==> config.mk <==
export PLATFORM = ihp-sg13g2
export DESIGN_NAME = uart_transmitter
export DESIGN_NICKNAME = d
export VERILOG_FILES = /design/src/rtl/uart_pkg.sv /design/src/rtl/uart_baud_counter.sv /design/src/rtl/uart_transmitter.sv
export SDC_FILE = /design/constraint.sdc
export NUM_CORES = 1
export LEC_CHECK = 0
export ABC_AREA = 1
export BUFFER_PORTS_ARGS = -buffer_cell sg13g2_buf_1
export CAP_MARGIN = 20
export CORE_MARGIN = 22
export CORE_UTILIZATION = 58
export DETAILED_ROUTE_END_ITERATION = 10
export GPL_ROUTABILITY_DRIVEN = 0
export PLACE_DENSITY_LB_ADDON = 0.3
export SYNTH_ARGS = -nofsm -noshare
export SYNTH_HDL_FRONTEND = slang
export SYNTH_SLANG_ARGS = --single-unit
==> constraint.sdc <==
create_clock -name clk -period 1.3 [get_ports clk]
set_input_delay 0.325 -clock clk [delete_from_list [all_inputs] [get_ports clk]]
set_output_delay 0.325 -clock clk [all_outputs]
set_load 0.005 [all_outputs]
==> src/rtl/uart_pkg.sv <==
// Shared types and constants for the UART transmitter.
// Imported by every file of the UART slice.
package uart_pkg;

    typedef enum logic [2:0] {
        IDLE   = 3'd0,
        START  = 3'd1,
        DATA   = 3'd2,
        PARITY = 3'd3,
        STOP   = 3'd4
    } uart_state_e;

    localparam int PARITY_NONE = 0;
    localparam int PARITY_ODD  = 1;
    localparam int PARITY_EVEN = 2;

    localparam int CLK_HZ = 50_000_000;
    localparam int BAUD   = 115_200;
    localparam int DEFAULT_CLKS_PER_BIT = CLK_HZ / BAUD;

    // Unknown parity codes fall back to no parity bit.
    function automatic logic parity_enabled(input int ptype);
        return (ptype == PARITY_ODD) || (ptype == PARITY_EVEN);
    endfunction

    // Word is zero-extended by the caller; zeros do not change the XOR.
    function automatic logic parity_bit(input logic [8:0] word,
                                        input int ptype);
        return (ptype == PARITY_ODD) ? ~^word : ^word;
    endfunction

endpackage

==> src/rtl/uart_baud_counter.sv <==
// Bit-period counter for the UART transmitter.
// Produces a registered end-of-bit strobe.
module uart_baud_counter
    import uart_pkg::*;
#(
    parameter int CLKS_PER_BIT = DEFAULT_CLKS_PER_BIT
) (
    input  logic clk,
    input  logic rst,
    input  logic start,
    input  logic run,
    input  logic busy_d,
    output logic tick
);

    localparam int CW = $clog2(CLKS_PER_BIT);
    localparam logic [CW-1:0] LAST = CW'(CLKS_PER_BIT - 1);

    logic [CW-1:0] cnt_q, cnt_d;
    logic          tick_q, tick_d;

    // Count restarts on a handshake, wraps each bit, rests at 0 when idle.
    always_comb begin
        cnt_d = '0;
        if (start) begin
            cnt_d = '0;
        end else if (run && (cnt_q != LAST)) begin
            cnt_d = cnt_q + 1'b1;
        end
        tick_d = busy_d && (cnt_d == LAST);
    end

    // Counter and strobe registers.
    always_ff @(posedge clk or negedge rst) begin
        if (!rst) begin
            cnt_q  <= '0;
            tick_q <= 1'b0;
        end else begin
            cnt_q  <= cnt_d;
            tick_q <= tick_d;
        end
    end

    assign tick = tick_q;

endmodule

==> src/rtl/uart_transmitter.sv <==
// UART transmitter: valid/ready byte in, LSB-first serial frame out.
// Frame is start, BITS_N data bits, optional parity, one stop bit.
module uart_transmitter
    import uart_pkg::*;
#(
    parameter int CLKS_PER_BIT = DEFAULT_CLKS_PER_BIT,
    parameter int BITS_N       = 8,
    parameter int PARITY_TYPE  = PARITY_NONE
) (
    input  logic              clk,
    input  logic              rst,
    input  logic [BITS_N-1:0] data_tx,
    input  logic              valid,
    output logic              ready,
    output logic              uart_out,
    output logic              baud_trigger
);

    localparam logic PAR_EN = parity_enabled(PARITY_TYPE);
    localparam int   BW     = $clog2(BITS_N);
    localparam logic [BW-1:0] LAST_BIT = BW'(BITS_N - 1);

    uart_state_e       state_q, state_d;
    logic [BITS_N-1:0] shift_q, shift_d;
    logic [BW-1:0]     bit_q, bit_d;
    logic              par_q, par_d;
    logic              out_q, out_d;
    logic              ready_q, ready_d;
    logic              handshake;
    logic              bit_end;

    assign handshake = valid && ready_q;

    uart_baud_counter #(
        .CLKS_PER_BIT(CLKS_PER_BIT)
    ) u_baud (
        .clk   (clk),
        .rst   (rst),
        .start (handshake),
        .run   (state_q != IDLE),
        .busy_d(state_d != IDLE),
        .tick  (bit_end)
    );

    // Next state; the line only moves at a handshake or a bit boundary.
    always_comb begin
        state_d = state_q;
        shift_d = shift_q;
        bit_d   = bit_q;
        par_d   = par_q;
        out_d   = out_q;
        ready_d = ready_q;
        unique case (state_q)
            IDLE: begin
                if (handshake) begin
                    shift_d = data_tx;
                    par_d   = parity_bit(9'(data_tx), PARITY_TYPE);
                    bit_d   = '0;
                    out_d   = 1'b0;
                    ready_d = 1'b0;
                    state_d = START;
                end
            end
            START: begin
                if (bit_end) begin
                    out_d   = shift_q[0];
                    shift_d = shift_q >> 1;
                    state_d = DATA;
                end
            end
            DATA: begin
                if (bit_end) begin
                    if (bit_q == LAST_BIT) begin
                        if (PAR_EN) begin
                            out_d   = par_q;
                            state_d = PARITY;
                        end else begin
                            out_d   = 1'b1;
                            state_d = STOP;
                        end
                    end else begin
                        bit_d   = bit_q + 1'b1;
                        out_d   = shift_q[0];
                        shift_d = shift_q >> 1;
                    end
                end
            end
            PARITY: begin
                if (bit_end) begin
                    out_d   = 1'b1;
                    state_d = STOP;
                end
            end
            STOP: begin
                if (bit_end) begin
                    out_d   = 1'b1;
                    ready_d = 1'b1;
                    state_d = IDLE;
                end
            end
            default: begin
                out_d   = 1'b1;
                ready_d = 1'b1;
                state_d = IDLE;
            end
        endcase
    end

    // State, datapath and output registers.
    always_ff @(posedge clk or negedge rst) begin
        if (!rst) begin
            state_q <= IDLE;
            shift_q <= '0;
            bit_q   <= '0;
            par_q   <= 1'b0;
            out_q   <= 1'b1;
            ready_q <= 1'b1;
        end else begin
            state_q <= state_d;
            shift_q <= shift_d;
            bit_q   <= bit_d;
            par_q   <= par_d;
            out_q   <= out_d;
            ready_q <= ready_d;
        end
    end

    assign ready        = ready_q;
    assign uart_out     = out_q;
    assign baud_trigger = bit_end;

endmodule

==> results of run 1 <==
## worst max-delay path, delay by kind of cell, from the launching register on
kind | cells | cell delay [ns]
DFF | 1 | 0.24
and+or+nand+nor | 8 | 0.80
## flip-flops by register name, summed over array words and instances, names as in the netlist
signal and flops:
bit_q 3, state_q 3, uart_out 1, ready 1, u_baud.cnt_q 9, u_baud.tick 1, shift_q 8
## layer usage
layer	vias up	track usage (%)
Metal1	655	-
Metal2	521	13.5
Metal3	23	7.14
Metal4	0	0
Metal5	-	0
## cells by family (layout without fill, tap and decap cells)
family,after synthesis,after routing,synth area share (%)
xor gates and xnor gates,2,2,1.12
DFF,26,26,49.1
buffers and inverters,29,58,7.20
AOI/OAI and AO/OA,27,27,10.1
and+or+nand+nor,99,99,32.4
## cell usage in the layout (no fill, tap or decap), types with 4 or more instances in the layout
| master | instances |
|---|---|
| a21oi_1 | 15 |
| nor2b_1 | 5 |
| nand3_1 | 13 |
| buf_2 | 6 |
| nand2_2 | 4 |
| nand2_1 | 20 |
| o21ai_1 | 8 |
| buf_1 | 22 |
| nor3_1 | 4 |
| inv_1 | 26 |
| nor2_1 | 34 |
| nand2b_1 | 10 |
| dfrbpq_1 | 24 |
## timing repair
item / in CTS / in global routing
endpoints found under the setup margin: 0 / 6
gates resized for setup: 0 / 4
setup buffers: 0 / 1
## where the power goes
group	switching (mW)	internal (mW)	total, mW
Combinational	0.0782	0.0642	0.142
Clock	0.164	0.0822	0.246
Sequential	0.0382	1.16	1.20
## stage by stage
step,hold slack [ns],instances
2_1_floorplan,0.278,183
5_1_grt,0.279,212
4_1_cts,0.293,211
6_report,0.298,212
3_5_place_dp,0.285,204
3_3_place_gp,0.283,204
## final timing paths
| check | slack, ns | to |
|---|---|---|
| worst min-delay path | 0.30 | shift_q[7] |
| worst max-delay path | 0.14 | u_baud.cnt_q[8] |
| min in group asynchronous | 0.39 | shift_q[7] |
| max in group asynchronous | 0.63 | u_baud.cnt_q[6] |
| worst min register to register | 0.31 | uart_out |
| worst max register to register | 0.14 | u_baud.cnt_q[8] |
## final cells by class
cell class	instances	area, um2	share of cell area [%]
Multi-Input combinational cell	128	1130	40.4
Sequential cell	26	1280	45.5
Inverter	27	156	5.56
Timing Repair Buffer	24	183	6.53
Clock inverter	2	10.9	0.388
Clock buffer	5	45.4	1.62
==> metrics.md, run 1 <==
| Metric | Value |
|---|---|
| Clk_skew | roughly 0.0084 ns |
| RSZ-0062 raised after global routing | false |
| Initial cell density of the core | between 60% and 70% |
| Num tapcells | 0 |
| Crit-path cells | nand2_2 -> nor2b_2 -> nand2_1 -> nor2_2 -> nand3_1 -> nor2_1 -> nor2_1 -> nor3_1 |
| Hold-fix buffers, CTS | 0 |
| Max-fanout violation count | 0 |
| Crit path launch | u_baud.cnt_q[1] |
| Num CTS Buffers | 5 |
| Critical path's slowest cell | dfrbpq_1 |
| Die height | between 100 and 150 um |
| Nets | about 220 |
| Number of port buffers | 13 |
| Antenna diodes | 0 |
| Primary FF master, synth | dfrbpq_1 |
| Syn-to-layout area delta | 8.18% |
| Warnings from Yosys | 1 |
| Die Area | about 12000 um2 |
| Cell with the most instances after synthesis | nor2_1 |
| Max transition margin | between 90% and 100% |
| WL Metal2 | 2.26 mm |
| WS Path Type | register to register |
| # clock sinks | 26 |
| Reg2Reg Depth | 8 |
| Distinct cells, synth | 23 |
| DR iter-0 viols | a little under 90 |
| Crit-path most repeated cell | nor2_1 |
| Pin count of the biggest net entering global routing | 9 |
| Setup_tns | 0 ns |
| Worst slack, placed | -0.0174 ns |
| CTS tree | done |
| FF-to-FF Start | u_baud.cnt_q[1] |
| DPL Wire Length | roughly 3.2 mm |
| Core ar. | around 4300 um2 |
| Metal4 wire len | between 100 and 150 um |
| Synth area leaders | dfrbpq_1 49%, nor2_1 9.5%, nand2_1 5.6%, a21oi_1 5.2%, inv_1 5.0% |
| Final Cycle Share | between 80% and 90% |
| Residual DRC | 0 |
| Leakage | around 100 nW |
| Clock Path Buffers | 2 |
| Power Total | approximately 1.6 mW |
| DR top layer | Metal4 |
| Maximum vdd ir drop | ~6.6 mV |
| HP Start | data_tx[7] |
| Min cycle time layout | between 1 and 1.5 ns |
| Horiz. Die Dim | around 110 um |
| Clock transition at the registers of the reported paths | about 0.07 ns |
| Metal3 wire length | approximately 1.6 mm |
| Total number of vias | about 1200 |
| Initial antenna violation count | 0 |
| CTS Root Cell | buf_2 |
| CP peak stage delay | 0.24 ns |
| First-pass GRT wire length | a little under 7 mm |
| Top cells by count, synth | 34 x nor2_1, 26 x dfrbpq_1, 24 x inv_1 |
| Hold depth | 3 |
| Layout cell share with drive strength beyond 1 | between 10% and 20% |
| Crit path arrival time | around 1.2 ns |
| Final Core Density | between 60% and 70% |
| Finish-stage setup viols | 0 |
| Yosys top cell area share | about half |
| Placed inst area | 2730 um2 |
| Syn_nets | slightly below 200 |
| Syn_area_per_cell | roughly 14 um2 |
| Setup ws final | 0.135 ns |
| Mapped Area | 2590 um2 |
| Crit. End Element | register |
| Hold crit path type | primary input to register |
| Vias in the first global route | about 1200 |
| Status | completed |
| Slew @ Worst Pin | around 0.21 ns |
| Finished layout cell area | 2810 um2 |
| Vias per cell | 5.66 |
| Worst-Skew Late Latency | 0.21 ns |
| Pre-Repair DR Iteration Count | 4 |
| I/O pin count | 14 |
| Nature of the critical path startpoint | register |
| Power density over cell area | around 560 nW/um2 |
| GRT Total Usage | under 10% |
| Max Transition Viols Final | 0 |
| Max_cap viols | 0 |
| Highest clock rate | 859 MHz |
| Synthesized flop and latch total | 26 |
| Grt ovf | 0 |
| H-tree lvl count | 2 |
| Worst-path fanout max | 4 |
| Row cnt | 17 |
| Routed wire length | 4.02 mm |
| Filler instances | ~230 |
| Wire per inst | 19.0 um |
| Post-DRT Antenna Nets | 0 |
| CP required | around 1.4 ns |
| Largest area contributor in the netlist | dfrbpq_1 |
| Cells after Synth | roughly 180 |
| Register area share after synthesis | roughly half |
| Final Hold Fails | 0 |
Power figures use the tool's default switching activity.
==> run 2: changes to the inputs <==
PLACE_DENSITY = 0.8   (was not set)
PLACE_DENSITY_LB_ADDON = not set   (was 0.3)
==> metrics.md, run 2 (same netlist as run 1, synthesis figures left out) <==
| Metric | Value |
|---|---|
| Max_cap viols | 0 (unchanged) |
| Max Transition Viols Final | 0 (unchanged) |
| Core ar. | 4290 um2 (unchanged) |
| Grt ovf | 0 (unchanged) |
| Most flop-heavy register | u_baud.cnt_q |
| # clock sinks | 26 (unchanged) |
| Most frequent cells in the layout | 33 x nor2_1, 26 x inv_1, 26 x dfrbpq_1, 21 x buf_1, 20 x nand2_1 |
| DPL Wire Length | 3.21 mm (+1.5%) |
| Die Area | 12300 um2 (unchanged) |
| Max transition margin | 91.0% (-0.40 points) |
| H-tree lvl count | 2 (unchanged) |
| Power density over cell area | 564 nW/um2 (about the same) |
| Leakage | 103 nW (-0.24%) |
| Reg2Reg Setup Slack | 0.09 ns (-0.05 ns) |
| Finish-stage setup viols | 0 (unchanged) |
| Critical path capture point | u_baud.cnt_q[8] |
| Routed wire length | 4.04 mm (+0.55%) |
| Hold crit path type | primary input to register |
| Syn-to-layout area delta | 7.83% |
| Min cycle time layout | 1.21 ns (+0.0492 ns) |
| Post-CTS Setup Repair Bufs | 0 (unchanged) |
| Nature of the critical path startpoint | register |
| Horiz. Die Dim | 111 um (unchanged) |
| R2r endpoint | u_baud.cnt_q[8] |
| Total number of vias | 1193 (-0.50%) |
| Final Core Density | 65.3% (-0.21 points) |
| Maximum vdd ir drop | 2.54 mV (-62%) |
| Pre-Repair DR Iteration Count | 6 (+2) |
| WS Path Type | register to register |
| Layout cell share with drive strength beyond 1 | 12.8% (+0.060 points) |
| Vias per cell | 5.65 (about the same) |
| Num tapcells | 0 (unchanged) |
| Initial antenna violation count | 0 (unchanged) |
| Hold-fix buffers, CTS | 0 (unchanged) |
| Vias in the first global route | 1223 (+0.41%) |
| Crit path launch | u_baud.cnt_q[1] |
| Post-DRT Antenna Nets | 0 (unchanged) |
| HP Start | data_tx[7] |
| Slew @ Worst Pin | 0.225 ns (+0.00998 ns) |
| Final Cycle Share | 93.4% (+3.8 points) |
| Setup_tns | 0 ns (unchanged) |
| First-pass GRT wire length | 6.73 mm (-1.7%) |
| Crit path arrival time | 1.29 ns (+0.05 ns) |
| CTS tree | done |
| Finished layout cell area | 2800 um2 (-0.32%) |
| Crit. End Element | register |
| Commonest non-fill, non-tap cell in the layout | nor2_1 |
| Number of port buffers | 13 (unchanged) |
| Clk_skew | 0.00761 ns (-0.000801 ns) |
| Reg2Reg Depth | 8 (unchanged) |
| Clock Path Buffers | 2 (unchanged) |
| Die height | 111 um (unchanged) |
| Num CTS Buffers | 5 (unchanged) |
| Placed inst area | 2730 um2 (unchanged) |
| Nets | 222 (-0.45%) |
| Largest regs | u_baud.cnt_q: 9 flops, shift_q: 8 flops |
| I/O pin count | 14 (unchanged) |
| CTS Root Cell | buf_2 |
| Residual DRC | 0 (unchanged) |
| Antenna diodes | 0 (unchanged) |
| Power Total | 1.58 mW (-0.38%) |
| Wire per inst | 19.2 um (+1.0%) |
| Highest clock rate | 824 MHz (-4.1%) |
| Number of flip-flops in the largest register | 9 (unchanged) |
| Row cnt | 17 (unchanged) |
| FF-to-FF Start | u_baud.cnt_q[1] |
| Clock transition at the registers of the reported paths | 0.08 ns (about the same) |
| Pin count of the biggest net entering global routing | 9 (unchanged) |
| Initial cell density of the core | 60.5% (unchanged) |
| Final Hold Fails | 0 (unchanged) |
| RSZ-0062 raised after global routing | false |
| DR iter-0 viols | 92 (+3.4%) |
| GRT Total Usage | 5.02% (+0.059 points) |
| Status | completed |
| Worst-Skew Late Latency | 0.21 ns (about the same) |
| Max-fanout violation count | 0 (unchanged) |
| CP required | 1.38 ns (about the same) |
| Worst-path fanout max | 4 (unchanged) |
run 2: routing by layer:
layer / wire, um / part of all wire (%) / GRT usage (%)
Metal5: 0 / 0 / 0
Metal4: 114 / 2.8 / 0.237
Metal3: 1710 / 42 / 7.43
Metal2: 2220 / 55 / 13.2
run 2: timing repair:
action | in CTS | in global routing
gates resized for setup | 0 | 3
hold endpoints to repair | 0 | 0
setup endpoints to repair | 0 | 5
run 2: report_power, final:
group	internal, mW	total, mW	switching [mW]
Combinational	0.0638	0.142	0.0781
Sequential	1.16	1.19	0.0354
Clock	0.0820	0.244	0.162
Total	1.30	1.58	0.275
run 2: how the worst min path moves through the flow:
stage	endpoint	depth (start not counted)
after floorplan	uart_out	2
after global placement	uart_out	2
after detailed placement	uart_out	2
after CTS	shift_q[7]	3
after global routing	shift_q[7]	3
final	shift_q[7]	3
run 2: cell type report:
cell class,instances,area (um2)
Multi-Input combinational cell,128,1140
Timing Repair Buffer,23,171
Fill cell,229,1490
Clock inverter,2,10.9
Clock buffer,5,45.4
Sequential cell,26,1270
Inverter,27,156
run 2: per-stage QoR:
stage | hold slack, ns | cells | setup WS (ns)
2_1_floorplan | 0.278 | 183 | 0.144
3_3_place_gp | 0.282 | 204 | 0.100
6_report | 0.295 | 211 | 0.0862
5_1_grt | 0.281 | 211 | 0.00428
4_1_cts | 0.285 | 211 | 0.0807
3_5_place_dp | 0.292 | 204 | 0.0443
run 2: critical path, cell delays in order, from the launching register on:
cell      delay [ns]
dfrbpq_1        0.24
nand2_2         0.08
nor2b_2         0.09
nand2_1         0.10
nor2_2          0.09
nand3_1         0.13
nor2_1          0.18
nor2_1          0.07
nor3_1          0.10
==> run 3: changes to the inputs <==
CORE_UTILIZATION = 63   (was 58)
PLACE_DENSITY = 0.86   (was 0.8)
clock period = 1.5 ns   (was 1.3 ns; I/O delays follow)
==> metrics.md, run 3 (same netlist as run 1, synthesis figures left out) <==
| Metric | Value |
|---|---|
| Status | completed |
| Logic pwr share | 8.9% (about the same) |
| First-pass GRT wire length | 6.89 mm (+2.3%) |
| Final non-filler cell total | 208 (-1.4%) |
| Antenna diodes | 0 (unchanged) |
| Max transition margin | 91.4% (+0.39 points) |
| Total number of vias | 1233 (+3.4%) |
| Most flop-heavy register | u_baud.cnt_q |
| Crit. End Element | register |
| Final Hold Fails | 0 (unchanged) |
| DR iter-0 viols | 92 (unchanged) |
| Clock Power Share | 15.2% (-0.2 points) |
| Vias in the first global route | 1265 (+3.4%) |
| Nets | 219 (-1.4%) |
| Slew @ Worst Pin | 0.215 ns (-0.00974 ns) |
| Commonest non-fill, non-tap cell in the layout | nor2_1 |
| Highest clock rate | 805 MHz (-2.3%) |
| Vias per cell | 5.93 (+4.8%) |
| Pre-Repair DR Iteration Count | 4 (-2) |
| Leakage | 81.8 nW (-21%) |
| Most Crowded Layer GR | Metal2 |
| Post-CTS Setup Repair Bufs | 0 (unchanged) |
| Initial antenna violation count | 0 (unchanged) |
| Final Core Density | 71.7% (+6.4 points) |
| Syn-to-layout area delta | 6.64% |
| Grt ovf | 0 (unchanged) |
| Max_cap viols | 0 (unchanged) |
| Most frequent cells in the layout | 34 x nor2_1, 26 x inv_1, 26 x dfrbpq_1, 20 x nand2_1, 19 x buf_1 |
| Metal2 Use GR | 13.4% (+0.25 points) |
| DPL Wire Length | 3.16 mm (-1.4%) |
| Num CTS Buffers | 5 (unchanged) |
| Number of port buffers | 13 (unchanged) |
| Post-CTS resize count | 0 (unchanged) |
| GRT Total Usage | 5.02% (about the same) |
| Nature of the critical path startpoint | register |
| CTS tree | done |
| Core ar. | 3860 um2 (-9.9%) |
| Max Transition Viols Final | 0 (unchanged) |
| Worst-path fanout max | 8 (+4) |
| WHS | 0.312 ns (+0.0164 ns) |
| Power Total | 1.37 mW (-13%) |
| Finish-stage setup viols | 0 (unchanged) |
| Max-fanout violation count | 0 (unchanged) |
| Clk_skew | 0.00683 ns (-0.000782 ns) |
| Horiz. Die Dim | 108 um (-2.4%) |
| Reg power frac | 75.9% (+0.3 points) |
| Power density over cell area | 494 nW/um2 (-12%) |
| Worst slack, placed | 0.118 ns (+0.0740 ns) |
| Final Cycle Share | 82.9% (-11 points) |
| Worst-Skew Late Latency | 0.20 ns (about the same) |
| Largest regs | u_baud.cnt_q: 9 flops, shift_q: 8 flops |
| H-tree lvl count | 2 (unchanged) |
| Clock Path Buffers | 2 (unchanged) |
| Layout cell share with drive strength beyond 1 | 11.5% (-1.3 points) |
| Row cnt | 16 (-1) |
| Crit path arrival time | 1.32 ns (+0.03 ns) |
| Cell internal pwr | 1.13 mW (-13%) |
| Switching share of power | 17.5% (+0.12 points) |
| Clock transition at the registers of the reported paths | 0.07 ns (about the same) |
| Num tapcells | 0 (unchanged) |
| # clock sinks | 26 (unchanged) |
| CP required | 1.58 ns (+0.20 ns) |
| Min cycle time layout | 1.24 ns (+0.0292 ns) |
| DP Cell Count | 201 (-1.5%) |
| Die Area | 11700 um2 (-4.8%) |
| Placed inst area | 2710 um2 (-0.80%) |
| CTS Root Cell | buf_2 |
| NetSw | 0.240 mW (-13%) |
| Setup_tns | 0 ns (unchanged) |
| Residual DRC | 0 (unchanged) |
| Pin count of the biggest net entering global routing | 9 (unchanged) |
| WS Path Type | register to register |
| Setup ws final | 0.257 ns (+0.171 ns) |
| Metal4 usage | 0% (-0.24 points) |
| Hold crit path type | register to register |
| Finished layout cell area | 2770 um2 (-1.1%) |
| Metal3 GRT Util | 7.43% (about the same) |
| Wire per inst | 19.0 um (-1.1%) |
| Maximum vdd ir drop | 3.65 mV (+44%) |
| Hold-fix buffers, CTS | 0 (unchanged) |
| Routed wire length | 3.94 mm (-2.5%) |
| Initial cell density of the core | 67.2% (+6.7 points) |
| Die height | 108 um (-2.4%) |
| Filler instances | 178 (-22%) |
| RSZ-0062 raised after global routing | false |
| Post-DRT Antenna Nets | 0 (unchanged) |
| Number of flip-flops in the largest register | 9 (unchanged) |
| I/O pin count | 14 (unchanged) |
## run 3: changes by cell type in the layout (fill, tap and decap cells not counted), sizes merged
cell,previous run,this run
buf,28,25
## run 3: final cells by class
| class | count | area (um2) | area share (%) |
|---|---|---|---|
| clock inverters | 2 | 10.9 | 0.393 |
| flip-flops and latches | 26 | 1270 | 46.0 |
| repair buffers | 20 | 147 | 5.31 |
| multi-input cells | 128 | 1130 | 41.0 |
| clock buffers | 5 | 45.4 | 1.64 |
| inverters | 27 | 156 | 5.64 |
## run 3: power by group through the flow
stage / registers (mW) / clock network, mW / logic [mW]
floorplan: 1.05 / 0 / 0.0870
global placement: 1.05 / 0 / 0.112
detailed placement: 1.06 / 0 / 0.120
CTS: 1.04 / 0.216 / 0.121
global route: 1.04 / 0.245 / 0.139
finish: 1.04 / 0.208 / 0.121
## run 3: per-layer routing
metal   vias to the layer above  wire, um  part of all wire, %
Metal2                      555      2190                   56
Metal1                      643         -                    -
Metal5                        -         0                    0
Metal3                       35      1610                   41
Metal4                        0       142                  3.6
## run 3: final timing paths
check / slack [ns] / from / cells past startpoint / endpoint
setup / recovery: 0.26 / state_q[2] / 9 / shift_q[4]
hold / removal: 0.31 / uart_out / 2 / uart_out
setup reg to reg: 0.26 / state_q[2] / 9 / shift_q[4]
hold reg to reg: 0.31 / uart_out / 2 / uart_out
max in group asynchronous: 0.73 / rst / 2 / shift_q[0]
min in group asynchronous: 0.48 / rst / 1 / u_baud.cnt_q[7]
## run 3: worst max-delay path: stages, from the launching register on
cell and delay [ns]:
dfrbpq_1 0.25, nor2_1 0.10, nand2_2 0.06, nor2_1 0.04
a21oi_1 0.12, nand2_1 0.09, nor3_2 0.16, buf_2 0.19
nor2_1 0.06, a21oi_1 0.06
